File: config.mk
export PLATFORM = ihp-sg13g2
export DESIGN_NAME = counter_sequencer
export DESIGN_NICKNAME = d
export VERILOG_FILES = /design/src/rtl/counter_sequencer.sv
export SDC_FILE = /design/constraint.sdc
export NUM_CORES = 1
export LEC_CHECK = 0
export ABC_AREA = 1
export BUFFER_PORTS_ARGS = -buffer_cell sg13g2_buf_1
export CORE_MARGIN = 20
export CORE_UTILIZATION = 40
export DETAILED_ROUTE_END_ITERATION = 6
export GPL_TIMING_DRIVEN = 0
export PLACE_DENSITY = 0.7
export SLEW_MARGIN = 25
export SYNTH_ARGS = -nofsm -noshare
export SYNTH_HDL_FRONTEND = slang
export SYNTH_SLANG_ARGS = --single-unit
File: constraint.sdc
create_clock -name clk -period 3.65 [get_ports clk]
set_clock_uncertainty 0.1 [all_clocks]
set_input_delay 0.5475 -clock clk [delete_from_list [all_inputs] [get_ports clk]]
set_output_delay 0.5475 -clock clk [all_outputs]
set_load 0.03 [all_outputs]
File: src/rtl/counter_sequencer.sv
// counter_sequencer: command-driven up/down counter paced by a 2^N-cycle
// prescaler. A three-state FSM (IDLE/RUN/DONE) accepts START, STOP, LOAD and
// SETLIM commands. Each prescaler tick moves the count one step towards the
// limit. When the limit is reached, the counter either reloads from base or
// parks in DONE.
//
// Ports:
//   clk          system clock, all state changes on its rising edge
//   rst          synchronous active-high reset
//   cmd_valid    command offered
//   cmd_ready    command accepted (always 1 outside reset)
//   cmd_op       00 START, 01 STOP, 10 LOAD, 11 SETLIM
//   cmd_arg      operand for LOAD / SETLIM
//   up_dn        direction, latched on START (1 = up)
//   auto_reload  reload mode, latched on START
//   data         current count (registered)
//   tick         prescaler tick; the counter steps at the end of this cycle
//   running      registered copy of (state == RUN)
//   done         one-cycle pulse on terminal count
//   err          one-cycle pulse for a command that is illegal in RUN
module counter_sequencer #(
  parameter int N = 20,
  parameter int W = 4
) (
  input  logic         clk,
  input  logic         rst,
  input  logic         cmd_valid,
  output logic         cmd_ready,
  input  logic [1:0]   cmd_op,
  input  logic [W-1:0] cmd_arg,
  input  logic         up_dn,
  input  logic         auto_reload,
  output logic [W-1:0] data,
  output logic         tick,
  output logic         running,
  output logic         done,
  output logic         err
);

  typedef enum logic [1:0] {S_IDLE, S_RUN, S_DONE} state_e;

  localparam logic [1:0] OP_START  = 2'b00;
  localparam logic [1:0] OP_STOP   = 2'b01;
  localparam logic [1:0] OP_LOAD   = 2'b10;
  localparam logic [1:0] OP_SETLIM = 2'b11;

  state_e         state_q, state_d;
  logic [N-1:0]   pre_q, pre_d;
  logic [W-1:0]   data_q, data_d;
  logic [W-1:0]   base_q, base_d;
  logic [W-1:0]   limit_q, limit_d;
  logic           dir_q, dir_d;
  logic           reload_q, reload_d;
  logic           done_q, done_d;
  logic           err_q, err_d;
  logic           running_q, running_d;
  logic           cmd_acc;

  assign cmd_ready = ~rst;
  assign cmd_acc   = cmd_valid & cmd_ready;
  assign tick      = (state_q == S_RUN) && (&pre_q);

  assign data    = data_q;
  assign running = running_q;
  assign done    = done_q;
  assign err     = err_q;

  always_comb begin
    state_d  = state_q;
    pre_d    = '0;
    data_d   = data_q;
    base_d   = base_q;
    limit_d  = limit_q;
    dir_d    = dir_q;
    reload_d = reload_q;
    done_d   = 1'b0;
    err_d    = 1'b0;

    if (state_q == S_RUN) begin
      if (cmd_acc && cmd_op == OP_STOP) begin
        // STOP beats a coincident tick: no step, no done
        state_d = S_IDLE;
      end else begin
        // Any other command in RUN is swallowed and flagged
        err_d = cmd_acc;
        pre_d = pre_q + 1'b1;
        if (tick) begin
          if (data_q == limit_q) begin
            done_d = 1'b1;
            if (reload_q) data_d  = base_q;
            else          state_d = S_DONE;
          end else if (dir_q) begin
            data_d = data_q + 1'b1;
          end else begin
            data_d = data_q - 1'b1;
          end
        end
      end
    end else if (cmd_acc) begin
      unique case (cmd_op)
        OP_START: begin
          // From IDLE the count resumes; from DONE it restarts at base
          if (state_q == S_DONE) data_d = base_q;
          state_d  = S_RUN;
          dir_d    = up_dn;
          reload_d = auto_reload;
        end
        OP_LOAD: begin
          base_d  = cmd_arg;
          data_d  = cmd_arg;
          state_d = S_IDLE;
        end
        OP_SETLIM: limit_d = cmd_arg;
        default: ;  // STOP outside RUN is a no-op
      endcase
    end

    running_d = (state_d == S_RUN);
  end

  always_ff @(posedge clk) begin
    if (rst) begin
      state_q   <= S_IDLE;
      pre_q     <= '0;
      data_q    <= '0;
      base_q    <= '0;
      limit_q   <= '1;
      dir_q     <= 1'b1;
      reload_q  <= 1'b0;
      done_q    <= 1'b0;
      err_q     <= 1'b0;
      running_q <= 1'b0;
    end else begin
      state_q   <= state_d;
      pre_q     <= pre_d;
      data_q    <= data_d;
      base_q    <= base_d;
      limit_q   <= limit_d;
      dir_q     <= dir_d;
      reload_q  <= reload_d;
      done_q    <= done_d;
      err_q     <= err_d;
      running_q <= running_d;
    end
  end

endmodule

### Word-level counts from Yosys, hierarchy flattened

Cells that the tools add are included.
Widths: inputs -> output; s select.

| storage, ports and cells | value |
|---|---|
| bits in registers | 39 |

| cells by class | value |
|---|---|
| add/subtract/negate cells | 3 |
| eq/ne operators | 11 |
| multiplexer cells | 17 |
| bitwise operators | 4 |
| reduce and logical (&&, ||, !) cells | 12 |

Operator list:

| operator | number |
|---|---|
| $mux 4 | 8 |
| $add 20x1->20 const B | 1 |
| $reduce_and 20->1 | 1 |
| $mux 2 | 6 |
| $reduce_and 3->1 | 3 |
| $pmux 4 s2 | 1 |
| $eq 2x1->1 const B | 3 |
| $eq 2x2->1 const B | 3 |
| $ne 3x3->1 const B | 2 |
| $reduce_and 6->1 | 1 |
| $add 4x1->4 const B | 1 |
| $eq 4x4->1 | 1 |
| $ne 2x2->1 const B | 2 |
| $pmux 2 s2 | 1 |
| $reduce_or 4->1 | 1 |
| $sub 4x1->4 const B | 1 |
| $not 1->1 | 3 |
| $reduce_bool 3->1 | 1 |
| $reduce_or 3->1 | 1 |
| $logic_and 1x1->1 | 2 |
| $logic_not 2->1 | 1 |
| $reduce_bool 2->1 | 1 |
| $and 1x1->1 | 1 |
| $mux 1 | 1 |

### Longest topological paths before layout

| logic depth | value |
|---|---|
| depth after elaboration | 6 |
| depth in mapped cells | 13 |
| depth with buffers taken out | 13 |

### Worst setup path before layout

No wires, ideal clock.

| timing | value |
|---|---|
| path kind | flip-flop to output port |
| from | register pre_q[2] |
| to | output port tick |
| arrival | 1.644 ns |
| data required time | 3.002 ns |
| setup slack | 1.359 ns |
| cell stages (with the launch flop) | 11 |
| cells stage by stage | dfrbpq_1 inv_8 nor3_2 nand4_1 nor3_2 nand4_1 nor3_2 nand4_1 nor3_2 nand2_1 nor2_1 |

| on the way | value |
|---|---|
| longest elaborated chain between the ends | 2 |

RTL lines:

| item | RTL line | source |
|---|---|---|
| start, declared | 48 | `logic [N-1:0] pre_q, pre_d;` |
| start signal, assigned | 135 | `pre_q <= pre_d;` |
| $reduce_and 20->1 | 61 | `assign tick = (state_q == S_RUN) && (&pre_q);` |
| $logic_and 1x1->1 | 61 |  |
| end, declared | 34 | `output logic tick,` |

Every way passes these cells.

### Worst setup path after layout

Same ends and word-level chain as after synthesis.

==> impl_metrics.tcl <==
set metrics [dict create \
    outcome "finished clean" \
    rows 24 \
    clock.fmax_ghz 0.359 \
    tightestPinTransition_ns 0.322 \
    htreeDepth 3 \
    min_to "pre_q[0]$_SDFF_PP0_" \
    ys_ff_latch 39 \
    ir_drop_uv 7220 \
    cts_hold_buffers 0 \
    io-pin-count 20 \
    cts_tree "built" \
    cp-end-kind "primary output" \
    via_per_inst 5.05 \
    synth_area_sq_um 3590 \
    drv_cap 0 \
    final_core_utilization_pct 48.5 \
    cts_made_buffers 9 \
    cp_max_fo 4 \
    yosysWarnings 1 \
    drcViolationCount 0 \
    n_tap_cell 0 \
    clk_path_buf_depth 2 \
    relSlewSlack_pct 87.2 \
    core_region_area_sq_um 8580 \
    grt_max_degree 9 \
    wl_per_cell_um 18.5 \
    diodes 0 \
    cellPowerDensity_nw_per_um2 194 \
    start_util_pct 41.9 \
    port_buffers 19 \
    grt_pass1_vias 1588 \
    finalSetupViolCount 0 \
    fin_ws_ns 0.862 \
    first_pass_iters 4 \
    synth.mux.area_fraction_pct 0 \
    synth-simple-area-share_pct 27.0 \
    num_vias 1556 \
    final_antenna_net_count 0 \
    reg2reg_from "pre_q[2]$_SDFF_PP0_" \
    synth_comb_area_leader "simple AND/OR/NAND/NOR gates" \
    clk_pin_slew_ns 0.04 \
    seq_area_frac_synth_pct 53.2 \
    rsz0062_at_grt "no" \
    hold_class "flop to flop" \
    p_leak_nw 288 \
    drv_fanout 0 \
    clk_latency_ns 0.23 \
    required_ns 3.00 \
    whs_path_depth 1 \
    die_w_um 135 \
    gp_congestion 0.491 \
    place_area_sq_um 4030 \
    worstRegToRegCells 13 \
    die-area_sq_um 18200 \
    drt-initial-drc-count 48 \
    layout-drive-gt1-share_pct 5.52 \
    min_from "pre_q[0]$_SDFF_PP0_" \
    period_share_pct 76.4 \
    post-place-ws_ns 1.06 \
    start_kind "flop" \
    post_cts_resize_count 0 \
    netlist_instances 238 \
    synth_cell_types 23 \
    final_area_sq_um 4160 \
    area_delta_synth_final_pct 15.9 \
    wl_metal4_um 94 \
    grt_pass1_wl_mm 9.14 \
    nets 320 \
    grtUsageTotal_pct 4.68 \
    synth_xor_area_share_pct 3.64 \
    rrSetupSlack_ns 1.43 \
    cts_sinks 39 \
    post-dp-hpwl_mm 4.57 \
    metal2Wirelength_mm 3.10 \
    cp.arrival_ns 2.14 \
    wl_metal3_mm 2.49 \
    die_h_um 135 \
    fin_crit_ns 2.79 \
    root_buffer "buf_4" \
    criticalPathCategory "flop to primary output" \
    synth-compound-area-share_pct 8.18 \
    r2r_end "data[1]$_SDFFE_PP0P_" \
    final_hold_viol_count 0 \
    grt_antenna_before_repair 0 \
    overflow 0 \
    post-cts-setup-buffer-count 0 \
    syn_avg_cell_area_sq_um 15.1 \
    drt_wl_total_mm 5.69 \
    slew_violations 0 \
    setup_tns_ns 0 \
]
[final cells by class]
type | count | area [sq um]
Fill cell | 516 | 4410
Sequential cell | 39 | 1910
Multi-Input combinational cell | 153 | 1400
Tie cell | 39 | 283
Inverter | 42 | 241
Timing Repair Buffer | 22 | 160
Clock buffer | 9 | 131
Buffer | 3 | 38.1
Clock inverter | 1 | 5.44
[synthesized netlist by cell type (all sizes together)]
| cell type | n | area share, % |
|---|---|---|
| a21o | 4 | 1.4 |
| a21oi | 4 | 1.0 |
| a221oi | 4 | 1.6 |
| a22oi | 2 | 0.60 |
| and2 | 1 | 0.25 |
| buf | 3 | 1.1 |
| dfrbpq | 39 | 53 |
| inv | 42 | 6.7 |
| nand2 | 27 | 5.7 |
| nand2b | 2 | 0.51 |
| nand3 | 11 | 2.8 |
| nand4 | 3 | 0.91 |
| nor2 | 41 | 8.3 |
| nor2b | 5 | 1.3 |
| nor3 | 26 | 7.4 |
| o21ai | 14 | 3.5 |
| tiehi | 1 | 0.20 |
| xnor2 | 6 | 2.4 |
| xor2 | 3 | 1.2 |
[per-layer routing]
metal	part of all wire, %	GRT usage, %
Metal5	0	0
Metal4	1.7	0
Metal3	44	7.44
Metal2	55	11.8
[cell families after synthesis]
group	count (synthesis)
and+or+nand+nor	116
other	1
AOI/OAI and AO/OA	28
xor gates and xnor gates	9
DFF	39
buffers and inverters	45
[flip-flops by register name, indices dropped and copies added, names as in the netlist]
| signal | cells |
|---|---|
| dir_q | 1 |
| err | 1 |
| running | 1 |
| state_q | 2 |
| pre_q | 20 |
| reload_q | 1 |
| data | 4 |
| base_q | 4 |
| limit_q | 4 |
| done | 1 |
[power breakdown]
part | total [mW] | internal, mW | switching (mW)
logic | 0.0394 | 0.0134 | 0.0260
registers | 0.583 | 0.579 | 0.00370
clock network | 0.187 | 0.0911 | 0.0956
[worst max-delay path by stage]
stage,from,endpoint,slack (ns),depth (start not counted)
2_1_floorplan,pre_q[2]$_SDFF_PP0_,tick,1.36,10
3_3_place_gp,pre_q[2]$_SDFF_PP0_,tick,1.10,11
3_5_place_dp,pre_q[2]$_SDFF_PP0_,tick,1.06,11
4_1_cts,pre_q[2]$_SDFF_PP0_,tick,0.81,11
5_1_grt,pre_q[1]$_SDFF_PP0_,tick,0.54,11
6_report,pre_q[2]$_SDFF_PP0_,tick,0.86,11
[critical path, stage by stage, from the launching register on]
cell      delay (ns)
dfrbpq_1        0.24
inv_8           0.04
nor3_2          0.15
nand4_1         0.21
nor3_2          0.17
nand4_1         0.21
nor3_2          0.16
nand4_1         0.21
nor3_2          0.16
nand2_1         0.12
nor2_1          0.08
buf_1           0.17
[per-stage QoR]
| stage | std cells | hold WS (ns) | power [mW] |
|---|---|---|---|
| 2_1_floorplan | 276 | 0.158 | 0.616 |
| 3_3_place_gp | 295 | 0.171 | 0.627 |
| 3_5_place_dp | 298 | 0.172 | 0.629 |
| 4_1_cts | 308 | 0.185 | 0.817 |
| 5_1_grt | 308 | 0.209 | 0.840 |
| 6_report | 308 | 0.184 | 0.809 |
[cell usage in the layout, fill, tap and decap left out, types with 5 or more instances in the layout]
cell,count
nor2_1,41
buf_4,9
nor3_1,22
nand3_1,11
tiehi,39
dfrbpq_1,39
o21ai_1,14
xnor2_1,6
nand2_1,25
inv_1,42
buf_1,24
nor2b_1,5
(Power assumes the default switching activity.)
